$ cat src/rtl/demo_launch_ctrl.sv
// demo_launch_ctrl
//   Turns a debounced active-low pushbutton into start pulses for a set of
//   demo masters, launched either together or staggered, and tracks each
//   master's ready line to detect round completion. Supports single or
//   continuous rounds, counts completed rounds and flags hung rounds.
//
// Ports
//   clk          clock, rising edge
//   rstn         synchronous active-low reset
//   start        pushbutton, active-low
//   en           per-master enable
//   mode_in      per-master mode (0 read, 1 write)
//   repeat_mode  0 single round, 1 continuous rounds
//   stagger      0 simultaneous launch, 1 staggered launch
//   m_ready      ready line from each master
//   m_start      one-cycle start pulse per master
//   m_mode       mode latched at round acceptance
//   busy         high while a round is launching or in flight
//   done         one-cycle pulse per completed round
//   timeout      sticky hang flag, cleared by the next accepted press
//   round_count  completed rounds, wraps
module demo_launch_ctrl #(
    parameter int NUM_MASTERS     = 2,
    parameter int DEBOUNCE_CYCLES = 4,
    parameter int STAGGER_CYCLES  = 8,
    parameter int TIMEOUT_CYCLES  = 1024,
    parameter int CNT_WIDTH       = 8
) (
    input  logic                   clk,
    input  logic                   rstn,
    input  logic                   start,
    input  logic [NUM_MASTERS-1:0] en,
    input  logic [NUM_MASTERS-1:0] mode_in,
    input  logic                   repeat_mode,
    input  logic                   stagger,
    input  logic [NUM_MASTERS-1:0] m_ready,
    output logic [NUM_MASTERS-1:0] m_start,
    output logic [NUM_MASTERS-1:0] m_mode,
    output logic                   busy,
    output logic                   done,
    output logic                   timeout,
    output logic [CNT_WIDTH-1:0]   round_count
);

    localparam int IW = (NUM_MASTERS > 1) ? $clog2(NUM_MASTERS) : 1;
    localparam int GW = (STAGGER_CYCLES > 1) ? $clog2(STAGGER_CYCLES) : 1;
    localparam int LW = $clog2(DEBOUNCE_CYCLES + 1);
    localparam int TW = $clog2(TIMEOUT_CYCLES + 1);

    localparam logic [IW-1:0] LAST_IDX = IW'(NUM_MASTERS - 1);
    localparam logic [GW-1:0] GAP_LOAD = GW'(STAGGER_CYCLES - 1);
    localparam logic [LW-1:0] PRESS_AT = LW'(DEBOUNCE_CYCLES - 1);
    localparam logic [TW-1:0] TO_LAST  = TW'(TIMEOUT_CYCLES - 1);

    typedef enum logic [1:0] {
        ST_IDLE,
        ST_LAUNCH,
        ST_WAIT
    } state_t;

    // ---------------------------------------------------------------
    // Debounce: the press fires combinationally on the edge where the
    // low-sample count reaches DEBOUNCE_CYCLES, then disarms until a
    // high sample is seen.
    // ---------------------------------------------------------------
    logic [LW-1:0] low_cnt;
    logic          armed;
    logic          press;

    assign press = armed && !start && (low_cnt == PRESS_AT);

    always_ff @(posedge clk) begin
        if (!rstn) begin
            low_cnt <= '0;
            armed   <= 1'b1;
        end else if (start) begin
            low_cnt <= '0;
            armed   <= 1'b1;
        end else if (armed) begin
            if (press) begin
                low_cnt <= '0;
                armed   <= 1'b0;
            end else begin
                low_cnt <= low_cnt + 1'b1;
            end
        end
    end

    // ---------------------------------------------------------------
    // Ready edge detection
    // ---------------------------------------------------------------
    logic [NUM_MASTERS-1:0] ready_q;
    logic [NUM_MASTERS-1:0] rise;

    assign rise = m_ready & ~ready_q;

    // ---------------------------------------------------------------
    // Sequencer
    // ---------------------------------------------------------------
    state_t                 state, state_n;
    logic [NUM_MASTERS-1:0] active, active_n;
    logic [NUM_MASTERS-1:0] pending, pending_n;
    logic [NUM_MASTERS-1:0] mode_n, start_n;
    logic [IW-1:0]          idx, idx_n;
    logic [GW-1:0]          gap, gap_n;
    logic [TW-1:0]          tcnt, tcnt_n;
    logic                   stop_req, stop_n;
    logic                   done_n, timeout_n;
    logic [CNT_WIDTH-1:0]   count_n;

    assign busy = (state != ST_IDLE);

    always_ff @(posedge clk) begin
        if (!rstn) begin
            state       <= ST_IDLE;
            active      <= '0;
            pending     <= '0;
            idx         <= '0;
            gap         <= '0;
            tcnt        <= '0;
            stop_req    <= 1'b0;
            m_start     <= '0;
            m_mode      <= '0;
            done        <= 1'b0;
            timeout     <= 1'b0;
            round_count <= '0;
            ready_q     <= '0;
        end else begin
            state       <= state_n;
            active      <= active_n;
            pending     <= pending_n;
            idx         <= idx_n;
            gap         <= gap_n;
            tcnt        <= tcnt_n;
            stop_req    <= stop_n;
            m_start     <= start_n;
            m_mode      <= mode_n;
            done        <= done_n;
            timeout     <= timeout_n;
            round_count <= count_n;
            ready_q     <= m_ready;
        end
    end

    always_comb begin
        state_n   = state;
        active_n  = active;
        pending_n = pending;
        mode_n    = m_mode;
        idx_n     = idx;
        gap_n     = gap;
        tcnt_n    = tcnt;
        stop_n    = stop_req;
        start_n   = '0;
        done_n    = 1'b0;
        timeout_n = timeout;
        count_n   = round_count;

        case (state)
            ST_IDLE: begin
                if (press && (en != '0) && ((m_ready & en) == en)) begin
                    active_n  = en;
                    mode_n    = mode_in;
                    timeout_n = 1'b0;
                    idx_n     = '0;
                    gap_n     = '0;
                    state_n   = ST_LAUNCH;
                end
            end

            ST_LAUNCH: begin
                // Clear before set so a master launched this edge stays pending.
                pending_n = pending & ~rise;
                tcnt_n    = '0;
                if (!stagger) begin
                    start_n   = active;
                    pending_n = pending_n | active;
                    state_n   = ST_WAIT;
                end else if (gap != '0) begin
                    gap_n = gap - 1'b1;
                end else begin
                    if (active[idx]) begin
                        start_n[idx]   = 1'b1;
                        pending_n[idx] = 1'b1;
                        gap_n          = GAP_LOAD;
                    end
                    idx_n = idx + 1'b1;
                    if (idx == LAST_IDX) begin
                        state_n = ST_WAIT;
                    end
                end
            end

            ST_WAIT: begin
                pending_n = pending & ~rise;
                if (pending == '0) begin
                    done_n  = 1'b1;
                    count_n = round_count + 1'b1;
                    if (repeat_mode && !stop_req) begin
                        idx_n   = '0;
                        gap_n   = '0;
                        state_n = ST_LAUNCH;
                    end else begin
                        state_n = ST_IDLE;
                    end
                end else if (tcnt == TO_LAST) begin
                    timeout_n = 1'b1;
                    pending_n = '0;
                    state_n   = ST_IDLE;
                end else begin
                    tcnt_n = tcnt + 1'b1;
                end
            end

            default: begin
                state_n = ST_IDLE;
            end
        endcase

        if (press && (state != ST_IDLE) && repeat_mode) begin
            stop_n = 1'b1;
        end
        // Entering (or staying in) IDLE always drops a pending stop.
        if (state_n == ST_IDLE) begin
            stop_n = 1'b0;
        end
    end

endmodule

$ cat config.mk
export PLATFORM = asap7
export DESIGN_NAME = demo_launch_ctrl
export DESIGN_NICKNAME = d
export VERILOG_FILES = /design/src/rtl/demo_launch_ctrl.sv
export SDC_FILE = /design/constraint.sdc
export NUM_CORES = 1
export LEC_CHECK = 0
export BUFFER_PORTS_ARGS = -buffer_cell BUFx2_ASAP7_75t_R
export CAP_MARGIN = 20
export CORE_MARGIN = 0.75
export CORE_UTILIZATION = 40
export CORNER = BC
export CTS_CLUSTER_SIZE = 20
export DETAILED_ROUTE_END_ITERATION = 8
export GPL_ROUTABILITY_DRIVEN = 0
export GPL_TIMING_DRIVEN = 0
export HOLD_SLACK_MARGIN = 2.0
export RECOVER_POWER = 100
export SYNTH_ARGS = -nofsm -noshare
export SYNTH_HDL_FRONTEND = slang
export SYNTH_SLANG_ARGS = --single-unit
$ cat constraint.sdc
# times in ps, capacitances in fF
create_clock -name clk -period 303 [get_ports clk]
set_input_delay 60.6 -clock clk [delete_from_list [all_inputs] [get_ports clk]]
set_output_delay 60.6 -clock clk [all_outputs]
set_load 0.5 [all_outputs]
; ---- Word-level counts from Yosys, hierarchy flattened
; Index checks and enable logic that the tools add are counted.
; W data, S select, Z words.
[classes]
n_mux = 44
reduce_logical = 29
eq_ne = 14
n_bitwise = 8
n_addsub = 5
magnitude_cmp = 2
[ops]
columns = cell, n
row1 = $mux W2, 14
row2 = $mux W11, 2
row3 = $pmux W11 S2, 1
row4 = $mux W3, 7
row5 = $ne A2 B2 Y1 const B, 8
row6 = $mux W1, 14
row7 = $reduce_and A6 Y1, 2
row8 = $add A11 B1 Y11 const B, 1
row9 = $eq A11 B10 Y1 const B, 1
row10 = $pmux W3 S3, 1
row11 = $add A8 B1 Y8 const B, 1
row12 = $logic_and A1 B1 Y1, 8
row13 = $reduce_and A2 Y1, 4
row14 = $reduce_bool A2 Y1, 4
row15 = $and A2 B2 Y2, 3
row16 = $logic_not A2 Y1, 3
row17 = $pmux W2 S3, 1
row18 = $reduce_bool A3 Y1, 2
row19 = $not A2 Y2, 2
row20 = $or A2 B2 Y2, 2
row21 = $pmux W2 S2, 1
row22 = $reduce_and A4 Y1, 1
row23 = $reduce_or A2 Y1, 2
row24 = $add A3 B1 Y3 const B, 1
row25 = other kinds (15), 16
[word_totals]
ff_bits = 42
out_inout_bits = 15
in_bits = 11
wordCells = 117

; ---- Depth between registers and ports, before layout
; Gate-level depths: netlist of run 1.
[logic_depth]
word_depth = 9
ltp_mapped = 7
depth_no_buf = 5

; ---- Worst setup path before layout of run 1
; No wires, ideal clock.
[synth_path]
path_kind = flip-flop to flip-flop
start = register tcnt[0]
end = register tcnt[9]
t_required_ps = 287.8
t_arrival_ps = 192.3
synth_period_minus_slack_ps = 207.4
n_path_buf = 1
stages_incl_launch_ff = 7
setup_ps = 15.2
slack_ps = 95.6
cell_sequence = DFFHQNx1 > OR4x2 > OR5x2 > AO21x1 > BUFx6f > AO21x2 > AOI21x1
[synth_via]
elab_chain_len = 4
word_cells_on_any_way = 7
classes_between = add/sub: 1 / eq/ne: 2 / mux: 3 / reduce/logical: 1
[synth_rtl]
columns = item, line_no
row1 = start: declaration, 106  ; logic [TW-1:0] tcnt, tcnt_n;
row2 = start signal: assignment, 134  ; tcnt <= tcnt_n;
row3 = $add A11 B1 Y11, 211  ; tcnt_n = tcnt + 1'b1;
row4 = $mux W11, 206  ; end else if (tcnt == TO_LAST) begin
row5 = $mux W11, 196  ; if (pending == '0) begin
row6 = $pmux W11 S2, 159  ; case (state)
; Parallel ways exist; a longest one is shown, timed or not. The select of a mux whose other input is x is not followed.
; A chain may end at the register's enable or synchronous reset.

; ---- Worst setup path after layout of run 1
; Same ends and word-level chain as after synthesis.

==> results.md, run 1 <==
* Placed Area at 34.6 um2
* Switch Pwr at 0.0000827 W
* Leak at 23.1 nW
* Post-synth top cells: DFFHQNx1, INVx1, AND3x1
* Worst r2r src: tcnt[0]$_SDFFE_PN0P_
* Critical path data arrival time at 262 ps
* CP Max Fanout at 6
* Worst min path class: in2reg
* R2R Setup Slk at 72 ps
* Power Internal at 0.000312 W
* Hold-fix buffers, CTS at 0
* WHS Endpoint: ready_q[1]$_SDFF_PN0_
* Die Span X at 10.3 um
* Crit path top cell by count: AO21x1
* Drt pass-1 iters at 3
* Unrepaired setup endpoints after global routing: false
* Cts bufs inserted at 5
* Logic pwr share at 3.9%
* Cell Chain, Critical Path: OR4x1 -> OR5x1 -> AO21x1 -> BUFx2 -> AO21x1 -> AOI21x1
* Layout cell share with drive strength beyond 1 at 35.0%
* Fill count at 443
* Family with the most delay on the worst path: simple AND/OR/NAND/NOR gates
* CTS tree: built
* Deepest clock path buffer count at 2
* CTS H-Tree Depth at 2
* Seq. cell area at 12.2 um2
* Max stage delay on crit path at 51 ps
* Layout Nets at 287
* Crit. End Element: flop
* Vias in the first global route at 2,067
* CP Class: reg2reg
* Antenna Cells at 0
* Fin cells at 341
* Global route total overflow at 0
* Setup TNS at 0 ps
* Max Slew Vio Count at 0
* Main synth FF type: DFFHQNx1
* Die height at 10.3 um
* Initial DRC count at 30
* Crit path launch type: flop
* Routed len/inst at 1.62 um
* Cell with the most instances after synthesis: DFFHQNx1
* Std cell rows at 32
* Vias per Instance at 6.17
* Yosys top cell by area: DFFHQNx1
* Top cell type's share of synthesized area at 39.6%
* Worst-path clk slew at 30 ps
* Period utilization at 76.2%
* Yosys reg bits at 42
* Worst IR drop on VDD at 3.10 mV
* Netlist Area Pre-Place at 30.9 um2
* Clock Latency Late Sink at 41 ps
* Final hold viol count at 0
* CTS Root Cell: BUFx2
* Register area share after synthesis at 39.6%
* Async set-reset flop share out of synthesis at 0%
* Clk sinks at 42
* Syn Nets at 255
* Flop pwr share at 53.2%
* Worst hold start: m_ready[1]
* I/O pin total at 26
* Antenna Nets Post-Route at 0
* Switch share at 21.0%
* Synth area leaders: DFFHQNx1, OA21x2, AND3x1
* Final setup viols at 0
* Clk_skew at 4.11 ps
* Syn Area/Cell at 0.127 um2
* Design Area, Final at 35.4 um2
* Hold path depth at 2
* Buffer and inverter count on the worst path at 1
* Placed Cells at 333
* PortBufs at 25
* Max Freq at 4330 MHz
* Post-Route WL at 552 um
* Area occupied by multi-input gates at 16.0 um2
* R2r worst-path depth at 6
* Pwr Density at 11,100 nW/um2
* Starting density of the core at 40.9%
* Crit path required time at 334 ps
* Actual slew at the worst max-slew pin at 47.5 ps
* Clk pwr share at 42.9%
* Die Area at 106 um2
* Slowest CP cell: OR5x1
* Largest net degree at the start of global routing at 14
* Min Tclk post-route at 231 ps
* RR Endpoint: tcnt[9]$_SDFFE_PN0P_
* Worst rel slew slack at 85.2%
* Hpwl dp at 407 um
* # DRC at 0
* Max Cap Viol at 0
* Post-cts resize count at 0
* Core ar. at 75.6 um2
* Postcts setup bufs at 0
* Status: finished, final reports clean
* DR vias at 2,105
* YS warnings at 1
* First-pass GRT wire length at 914 um
* Layout area overhead at 14.6%
* Post-synthesis cell count at 244
* GRT Total Usage at 6.57%
* Post-synth cell types at 36
## layout by cell type (no fill, tap or decap), types with 3 or more instances in the layout
master	instances
AND2x2	14
AND3x1	21
AND4x1	3
AND5x1	3
AO21x1	10
AOI21x1	11
BUFx2	38
DFFHQNx1	42
INVx1	40
NAND2x1	16
NOR2x1	4
OA211x2	8
OA21x2	19
OAI21x1	9
OR3x1	6
OR4x1	5
OR5x1	4
XNOR2x2	4
## layout make-up
class	count	share of cell area (%)
tap	64	5.27
multi-input combinational	154	45.2
clock buffer	8	3.25
inverter	40	4.94
timing repair buffer	25	5.15
buffer	8	1.65
sequential	42	34.6
## power by group through the flow
stage / clock network [W] / registers (W) / logic, W
after floorplan: 0 / 0.000218 / 0.0000100
after global placement: 0 / 0.000218 / 0.0000156
after detailed placement: 0 / 0.000218 / 0.0000156
after CTS: 0.000171 / 0.000210 / 0.0000156
after global routing: 0.000178 / 0.000210 / 0.0000163
final: 0.000169 / 0.000210 / 0.0000154
## state kept, by name (all words and copies together), names as in the netlist
name / count
pending: 2
gap: 3
idx: 1
timeout: 1
active: 2
state: 2
ready_q: 2
done: 1
tcnt: 11
round_count: 8
stop_req: 1
m_mode: 2
m_start: 2
armed: 1
low_cnt: 3
## routing by layer
layer / vias up / track usage, % / wire, um / share of wire, %
M1: 903 / - / - / -
M4: 17 / 1.95 / 27 / 4.9
M6: 0 / 0 / 0 / 0
M7: - / 0 / 0 / 0
M3: 74 / 12.5 / 262 / 47
M2: 1111 / 15.4 / 246 / 45
M5: 0 / 2.11 / 14 / 2.5
## worst reg2reg max path, stage delays in order, from the launching register on
cell	delay (ps)
DFFHQNx1	50
OR4x1	41
OR5x1	52
AO21x1	21
BUFx2	22
AO21x1	25
AOI21x1	11
## cell families after synthesis
kind of cell	share of synthesized area, %
AO/OA/AOI/OAI	23.4
XOR/XNOR	2.60
buffers and inverters	8.26
flip-flops	39.6
AND/OR/NAND/NOR	26.1
## stage by stage
step,utilization (%),hold WS (ps),setup slack [ps],power (W)
after CTS,47.3,32.0,84.3,0.000396
final,46.9,32.7,72.0,0.000394
after global routing,46.9,30.7,63.3,0.000404
after detailed placement,45.8,38.2,86.0,0.000234
after global placement,45.8,38.1,86.0,0.000234
after floorplan,-,36.7,95.6,0.000228
## worst max path at each step
| stage | to | cells past startpoint | slack [ps] | startpoint |
|---|---|---|---|---|
| floorplan | tcnt[9]$_SDFFE_PN0P_ | 6 | 96 | tcnt[0]$_SDFFE_PN0P_ |
| global placement | tcnt[9]$_SDFFE_PN0P_ | 6 | 86 | tcnt[0]$_SDFFE_PN0P_ |
| detailed placement | tcnt[9]$_SDFFE_PN0P_ | 6 | 86 | tcnt[0]$_SDFFE_PN0P_ |
| CTS | tcnt[9]$_SDFFE_PN0P_ | 6 | 84 | tcnt[0]$_SDFFE_PN0P_ |
| global route | tcnt[9]$_SDFFE_PN0P_ | 6 | 63 | tcnt[2]$_SDFFE_PN0P_ |
| finish | tcnt[9]$_SDFFE_PN0P_ | 6 | 72 | tcnt[0]$_SDFFE_PN0P_ |
No activity file was read; power rests on OpenSTA's default activity.
==> run 2: changes to the inputs <==
==> constraint.sdc (replaced) <==
# times in ps, capacitances in fF
create_clock -name clk -period 200 [get_ports clk]
set_input_delay 40 -clock clk [delete_from_list [all_inputs] [get_ports clk]]
set_output_delay 40 -clock clk [all_outputs]
set_load 0.5 [all_outputs]
==> run 2 against run 1 <==
  * The run now ends with negative setup slack unresolved
  * Total power rose by 25%
  * Combinational power is 54% higher
  * Largest cell class unchanged
  * Wire length stayed put
  * Register-to-register slack worse by 77 ps
  * Core utilization rose by 0.91 points
  * Global-route usage decreased by 0.10 points
  * Sequential share of layout area is 0.62 points lower
  * Sequential power is 51% higher
  * Worst hold slack got worse by 20 ps
  * Non-clock buffer count up 12
==> results.md, run 2 (synthesized netlist as in run 1, its figures left out) <==
* Status: complete, but fails checks
* Failing checks: negative setup slack
* Number of flip-flops in the largest register at 11 (unchanged)
* Clk sinks at 42 (unchanged)
* CTS Root Cell: BUFx2
* WHS Endpoint: low_cnt[0]$_SDFFE_PP0P_
* M4 wire len at 36 um (+33%)
* Deepest clock path buffer count at 2 (unchanged)
* Worst rel slew slack at 85.5% (+0.29 points)
* Regs by FF count: tcnt (11), round_count (8)
* Worst r2r src: tcnt[1]$_SDFFE_PN0P_
* Antenna Cells at 0 (unchanged)
* Flop pwr share at 64.3% (+11 points)
* Power Internal at 0.000375 W (+20%)
* Commonest non-fill, non-tap cell in the layout: DFFHQNx1
* RR Endpoint: tcnt[9]$_SDFFE_PN0P_
* Area occupied by multi-input gates at 16.1 um2 (+0.64%)
* Layout Nets at 299 (+4.2%)
* Clk pwr share at 30.9% (-12 points)
* Placed Area at 34.6 um2 (unchanged)
* Drt pass-1 iters at 3 (unchanged)
* Critical path data arrival time at 237 ps (-25 ps)
* Vias in the first global route at 2,081 (+0.68%)
* Setup TNS at -8.95 ps (-8.95 ps)
* Register with the most flip-flops: tcnt
* R2r worst-path depth at 6 (unchanged)
* Hpwl dp at 398 um (-2.2%)
* Vias per Instance at 6.33 (+2.5%)
* CTS H-Tree Depth at 2 (unchanged)
* Die height at 10.3 um (unchanged)
* Design Area, Final at 36.1 um2 (+1.9%)
* PortBufs at 25 (unchanged)
* Worst hold start: start
* GRT Total Usage at 6.46% (-0.10 points)
* Logic pwr share at 4.8% (+0.9 points)
* Worst-path clk slew at 28 ps (-2 ps)
* Worst Setup SP: tcnt[1]$_SDFFE_PN0P_
* Hold path depth at 3 (+1)
* Max Cap Viol at 0 (unchanged)
* CTS tree: built
* Final hold viol count at 0 (unchanged)
* Unrepaired setup endpoints after global routing: true
* Actual slew at the worst max-slew pin at 46.5 ps (-0.942 ps)
* Seq. cell area at 12.3 um2 (+0.12%)
* Top layer in use: M5
* Layout area overhead at 16.8%
* Switch Pwr at 0.000119 W (+44%)
* # DRC at 0 (unchanged)
* Worst IR drop on VDD at 3.08 mV (-0.62%)
* CP Max Fanout at 6 (unchanged)
* Routed len/inst at 1.57 um (-3.1%)
* Place WS at -14.8 ps (-101 ps)
* Final Hold Slack at 13.1 ps (-19.7 ps)
* Layout cell share with drive strength beyond 1 at 38.9% (+3.9 points)
* Slack of the critical path at -5.51 ps (-77.5 ps)
* Crit. End Element: flop
* Clk_skew at 3.96 ps (-0.151 ps)
* Antenna Nets Post-Route at 0 (unchanged)
* Most frequent cells in the layout: DFFHQNx1, INVx1, BUFx2
* First-pass GRT wire length at 911 um (-0.33%)
* Routed M2 length at 234 um (-4.9%)
* Post-Route WL at 552 um (unchanged)
* M3 wire length at 268 um (+2.3%)
* Cts bufs inserted at 5 (unchanged)
* DR vias at 2,227 (+5.8%)
* Pwr Density at 13,700 nW/um2 (+23%)
* Die Area at 106 um2 (unchanged)
* I/O pin total at 26 (unchanged)
* Worst min path class: in2reg
* Leak at 24.8 nW (+7.5%)
* Min Tclk post-route at 206 ps (-25.5 ps)
* Global route total overflow at 0 (unchanged)
* Starting density of the core at 40.9% (unchanged)
* Fill count at 404 (-8.8%)
* Max Freq at 4870 MHz (+12%)
* Largest net degree at the start of global routing at 13 (-1)
* Core ar. at 75.6 um2 (unchanged)
* Period utilization at 103% (+27 points)
* CP Class: reg2reg
* Max Slew Vio Count at 0 (unchanged)
* Switch share at 24.1% (+3.1 points)
* Crit path launch type: flop
* Die Span X at 10.3 um (unchanged)
* Std cell rows at 32 (unchanged)
* Crit path required time at 231 ps (-102 ps)
* Final setup viols at 2 (+2)
* Initial DRC count at 53 (+77%)
* Clock Latency Late Sink at 41 ps (about the same)
* R2R Setup Slk at -6 ps (-77 ps)
## run 2: how the worst max path moves through the flow
stage / end / cells after the start / slack, ps
floorplan: tcnt[9]$_SDFFE_PN0P_ / 6 / -6
global placement: tcnt[9]$_SDFFE_PN0P_ / 6 / -15
detailed placement: tcnt[9]$_SDFFE_PN0P_ / 6 / -15
CTS: tcnt[9]$_SDFFE_PN0P_ / 6 / -9
global route: tcnt[9]$_SDFFE_PN0P_ / 6 / -11
finish: tcnt[9]$_SDFFE_PN0P_ / 6 / -6
## run 2: power groups by stage
stage | logic, W | clock network, W | registers [W]
finish | 0.0000237 | 0.000152 | 0.000318
global route | 0.0000250 | 0.000163 | 0.000318
CTS | 0.0000237 | 0.000155 | 0.000318
detailed placement | 0.0000236 | 0 | 0.000330
global placement | 0.0000235 | 0 | 0.000330
floorplan | 0.0000152 | 0 | 0.000330
## run 2: worst max-delay path, stage by stage, from the launching register on
cell,delay (ps)
DFFHQNx1,45
OR4x2,38
OR5x2,47
AO21x1,20
BUFx6f,15
AO21x2,21
AOI21x1,10
## run 2: metrics by stage
step	util, %	total power [W]	cells
2_1_floorplan	-	0.000345	244
3_3_place_gp	45.8	0.000354	333
3_5_place_dp	45.8	0.000354	333
4_1_cts	47.0	0.000497	344
5_1_grt	47.8	0.000506	352
6_report	47.8	0.000494	352
## run 2: area by class of cell
class | count | share of cell area [%]
Multi-Input combinational cell | 154 | 44.6
Sequential cell | 42 | 34.0
Timing Repair Buffer | 37 | 7.88
Tap cell | 64 | 5.17
Inverter | 40 | 4.85
Buffer | 8 | 2.02
Clock buffer | 6 | 1.33
Clock inverter | 1 | 0.202
## run 2: routing by layer
layer	GRT usage, %	vias up
M1	-	926
M2	14.5	1203
M3	12.8	80
M4	2.13	18
M5	1.95	0
M6	0	0
M7	0	-
## run 2: repair_timing
item | 4_1_cts | 5_1_grt
setup buffers | 4 | 8
pin swaps | 2 | 3
endpoints found under the setup margin | 11 | 12
hold buffers | 0 | 0
hold endpoints to repair | 0 | 0
resized for setup | 0 | 1
==> run 3: changes to the inputs <==
--- a/config.mk
+++ b/config.mk
@@ -8,13 +8,14 @@
 export BUFFER_PORTS_ARGS = -buffer_cell BUFx2_ASAP7_75t_R
 export CAP_MARGIN = 20
 export CORE_MARGIN = 0.75
-export CORE_UTILIZATION = 40
+export CORE_UTILIZATION = 52
 export CORNER = BC
 export CTS_CLUSTER_SIZE = 20
 export DETAILED_ROUTE_END_ITERATION = 8
 export GPL_ROUTABILITY_DRIVEN = 0
 export GPL_TIMING_DRIVEN = 0
 export HOLD_SLACK_MARGIN = 2.0
+export PLACE_DENSITY = 0.76
 export RECOVER_POWER = 100
 export SYNTH_ARGS = -nofsm -noshare
 export SYNTH_HDL_FRONTEND = slang
==> run 3 against run 2 <==
  * The flow now finishes without violations
  * Via count is 0.13% lower
  * Wire length is 4.7% lower
  * Flip-flop and latch count stayed put
  * Cell count is 2.8% lower
  * Die area is 20% lower
  * Non-clock buffer count is 3 lower
  * Core utilization is 14 points higher
  * Clock skew is 0.063 ps lower
  * Sequential power hardly changed
  * Critical path type unchanged
  * Highest routed layer unchanged
==> results.md, run 3 (synthesized netlist as in run 1, its figures left out) <==
* Fill count at 326 (-19%)
* Largest net degree at the start of global routing at 14 (+1)
* Clk_skew at 3.89 ps (-0.0635 ps)
* Clock Latency Late Sink at 40 ps (about the same)
* Clk sinks at 42 (unchanged)
* Hpwl dp at 388 um (-2.5%)
* Worst rel slew slack at 85.8% (+0.38 points)
* Layout Nets at 296 (-1.0%)
* Antenna Nets Post-Route at 0 (unchanged)
* Worst-path clk slew at 30 ps (about the same)
* Power Internal at 0.000436 W (+16%)
* Worst r2r src: tcnt[5]$_SDFFE_PN0P_
* Setup TNS at 0 ps (+8.95 ps)
* DR vias at 2,224 (-0.13%)
* Buffer and inverter count on the worst path at 1 (unchanged)
* Cts bufs inserted at 5 (unchanged)
* Hold-fix buffers, CTS at 0 (unchanged)
* Actual slew at the worst max-slew pin at 45.3 ps (-1.22 ps)
* First-pass GRT wire length at 900 um (-1.2%)
* Family with the most delay on the worst path: simple AND/OR/NAND/NOR gates
* Die Span X at 9.21 um (-10%)
* Max stage delay on crit path at 48 ps (about the same)
* Final core utilization at 62.2% (+14 points)
* Switch share at 22.1% (-2.0 points)
* Fin cells at 342 (-2.8%)
* Min Tclk post-route at 200 ps (-5.81 ps)
* Unrepaired setup endpoints after global routing: true
* R2R Setup Slk at 0.3 ps (+6 ps)
* RR Endpoint: tcnt[9]$_SDFFE_PN0P_
* Final hold viol count at 0 (unchanged)
* I/O pin total at 26 (unchanged)
* Pwr Density at 15,500 nW/um2 (+13%)
* Starting density of the core at 53.3% (+12 points)
* Cell Chain, Critical Path: OR4x1 -> OR5x2 -> AO21x1 -> BUFx6f -> AO21x2 -> AOI21x1
* Crit. End Element: flop
* Clk pwr share at 39.0% (+8.1 points)
* Max Freq at 5010 MHz (+2.9%)
* Worst IR drop on VDD at 3.04 mV (-1.3%)
* Initial DRC count at 58 (+9.4%)
* Register with the most flip-flops: tcnt
* Logic pwr share at 4.2% (-0.6 points)
* Die height at 9.21 um (-10%)
* Worst hold start: start
* Worst min path class: in2reg
* Placed Cells at 325 (-2.4%)
* Final Hold Slack at 12.5 ps (-0.530 ps)
* Layout cell share with drive strength beyond 1 at 38.8% (-0.078 points)
* Leak at 24.9 nW (+0.27%)
* Final setup viols at 0 (-2)
* Period utilization at 99.8% (-2.9 points)
* Post-Route WL at 526 um (-4.7%)
* CTS tree: built
* Drt pass-1 iters at 4 (+1)
* GRT Total Usage at 8.11% (+1.6 points)
* Die Area at 84.8 um2 (-20%)
* Antenna Cells at 0 (unchanged)
* WHS Endpoint: low_cnt[0]$_SDFFE_PP0P_
* CP Max Fanout at 6 (unchanged)
* CP Class: reg2reg
* Slack of the critical path at 0.301 ps (+5.81 ps)
* Max Slew Vio Count at 0 (unchanged)
* Deepest clock path buffer count at 2 (unchanged)
* Vias in the first global route at 2,034 (-2.3%)
* Vias per Instance at 6.50 (+2.8%)
* Status: finished, final reports clean
* Std cell rows at 28 (-13%)
* Crit path required time at 231 ps (about the same)
* Global route total overflow at 0 (unchanged)
* PortBufs at 25 (unchanged)
* Core ar. at 58.0 um2 (-23%)
* Flop pwr share at 56.8% (-7.5 points)
* CTS Root Cell: BUFx2
* Regs by FF count: tcnt (11), round_count (8)
* R2r worst-path depth at 6 (unchanged)
* Commonest non-fill, non-tap cell in the layout: DFFHQNx1
* Routed len/inst at 1.54 um (-1.9%)
* Max Cap Viol at 0 (unchanged)
* Hold path depth at 3 (unchanged)
* Switch Pwr at 0.000123 W (+3.7%)
* Most frequent cells in the layout: DFFHQNx1, INVx1, BUFx2
* Slowest CP cell: DFFHQNx1
* # DRC at 0 (unchanged)
* Critical path data arrival time at 231 ps (-6 ps)
* Layout area overhead at 16.7%
* Number of flip-flops in the largest register at 11 (unchanged)
* CTS H-Tree Depth at 2 (unchanged)
* Place WS at -15.3 ps (-0.405 ps)
* Crit path launch type: flop
-- run 3: final cells by class --
class / instances / area (um2) / share of cell area, %
clock inverters: 1 / 0.0729 / 0.202
clock buffers: 7 / 0.875 / 2.43
well taps: 56 / 1.63 / 4.53
plain buffers: 8 / 0.729 / 2.02
inverters: 40 / 1.76 / 4.89
flip-flops and latches: 42 / 12.3 / 34.0
multi-input cells: 154 / 16.1 / 44.7
repair buffers: 34 / 2.61 / 7.24
-- run 3: per-layer routing --
metal	GRT usage [%]	wire length (um)	part of all wire (%)	up-vias
M4	2.67	37	7.0	23
M7	0	0	0	-
M1	-	-	-	921
M5	2.79	17	3.2	0
M2	18.4	215	41	1161
M6	0	0	0	0
M3	15.7	255	48	119
-- run 3: metrics by stage --
stage	power, W	area (um2)
global route	0.000571	36.0
global placement	0.000354	34.4
CTS	0.000563	36.0
floorplan	0.000345	30.9
finish	0.000559	36.0
detailed placement	0.000354	34.4
-- run 3: how the worst max path moves through the flow --
stage	endpoint	depth (start not counted)	startpoint	slack (ps)
detailed placement	tcnt[9]$_SDFFE_PN0P_	6	tcnt[0]$_SDFFE_PN0P_	-15
finish	tcnt[9]$_SDFFE_PN0P_	6	tcnt[5]$_SDFFE_PN0P_	0.3
floorplan	tcnt[9]$_SDFFE_PN0P_	6	tcnt[0]$_SDFFE_PN0P_	-6
global route	tcnt[9]$_SDFFE_PN0P_	6	tcnt[5]$_SDFFE_PN0P_	-2
global placement	tcnt[9]$_SDFFE_PN0P_	6	tcnt[0]$_SDFFE_PN0P_	-14
CTS	round_count[7]$_SDFFE_PN0P_	6	state[0]$_SDFF_PN0_	0.5
-- run 3: repair_timing --
| item | 4_1_cts | 5_1_grt |
|---|---|---|
| pin swaps | 2 | 2 |
| gates cloned | 0 | 0 |
| endpoints found under the setup margin | 11 | 5 |
| setup buffers | 8 | 1 |
| gates resized for setup | 1 | 1 |
-- run 3: power groups by stage --
stage,Combinational [W],Sequential (W),Clock (W)
5_1_grt,0.0000247,0.000318,0.000228
4_1_cts,0.0000234,0.000318,0.000221
3_3_place_gp,0.0000233,0.000330,0
3_5_place_dp,0.0000234,0.000330,0
6_report,0.0000233,0.000318,0.000218
2_1_floorplan,0.0000152,0.000330,0
-- run 3: worst register-to-register path: cells and delay by family, from the launching register on --
kind	cells	stage delay, ps
AO/OA/AOI/OAI	3	51
buffers and inverters	1	16
flip-flops	1	48
AND/OR/NAND/NOR	2	76
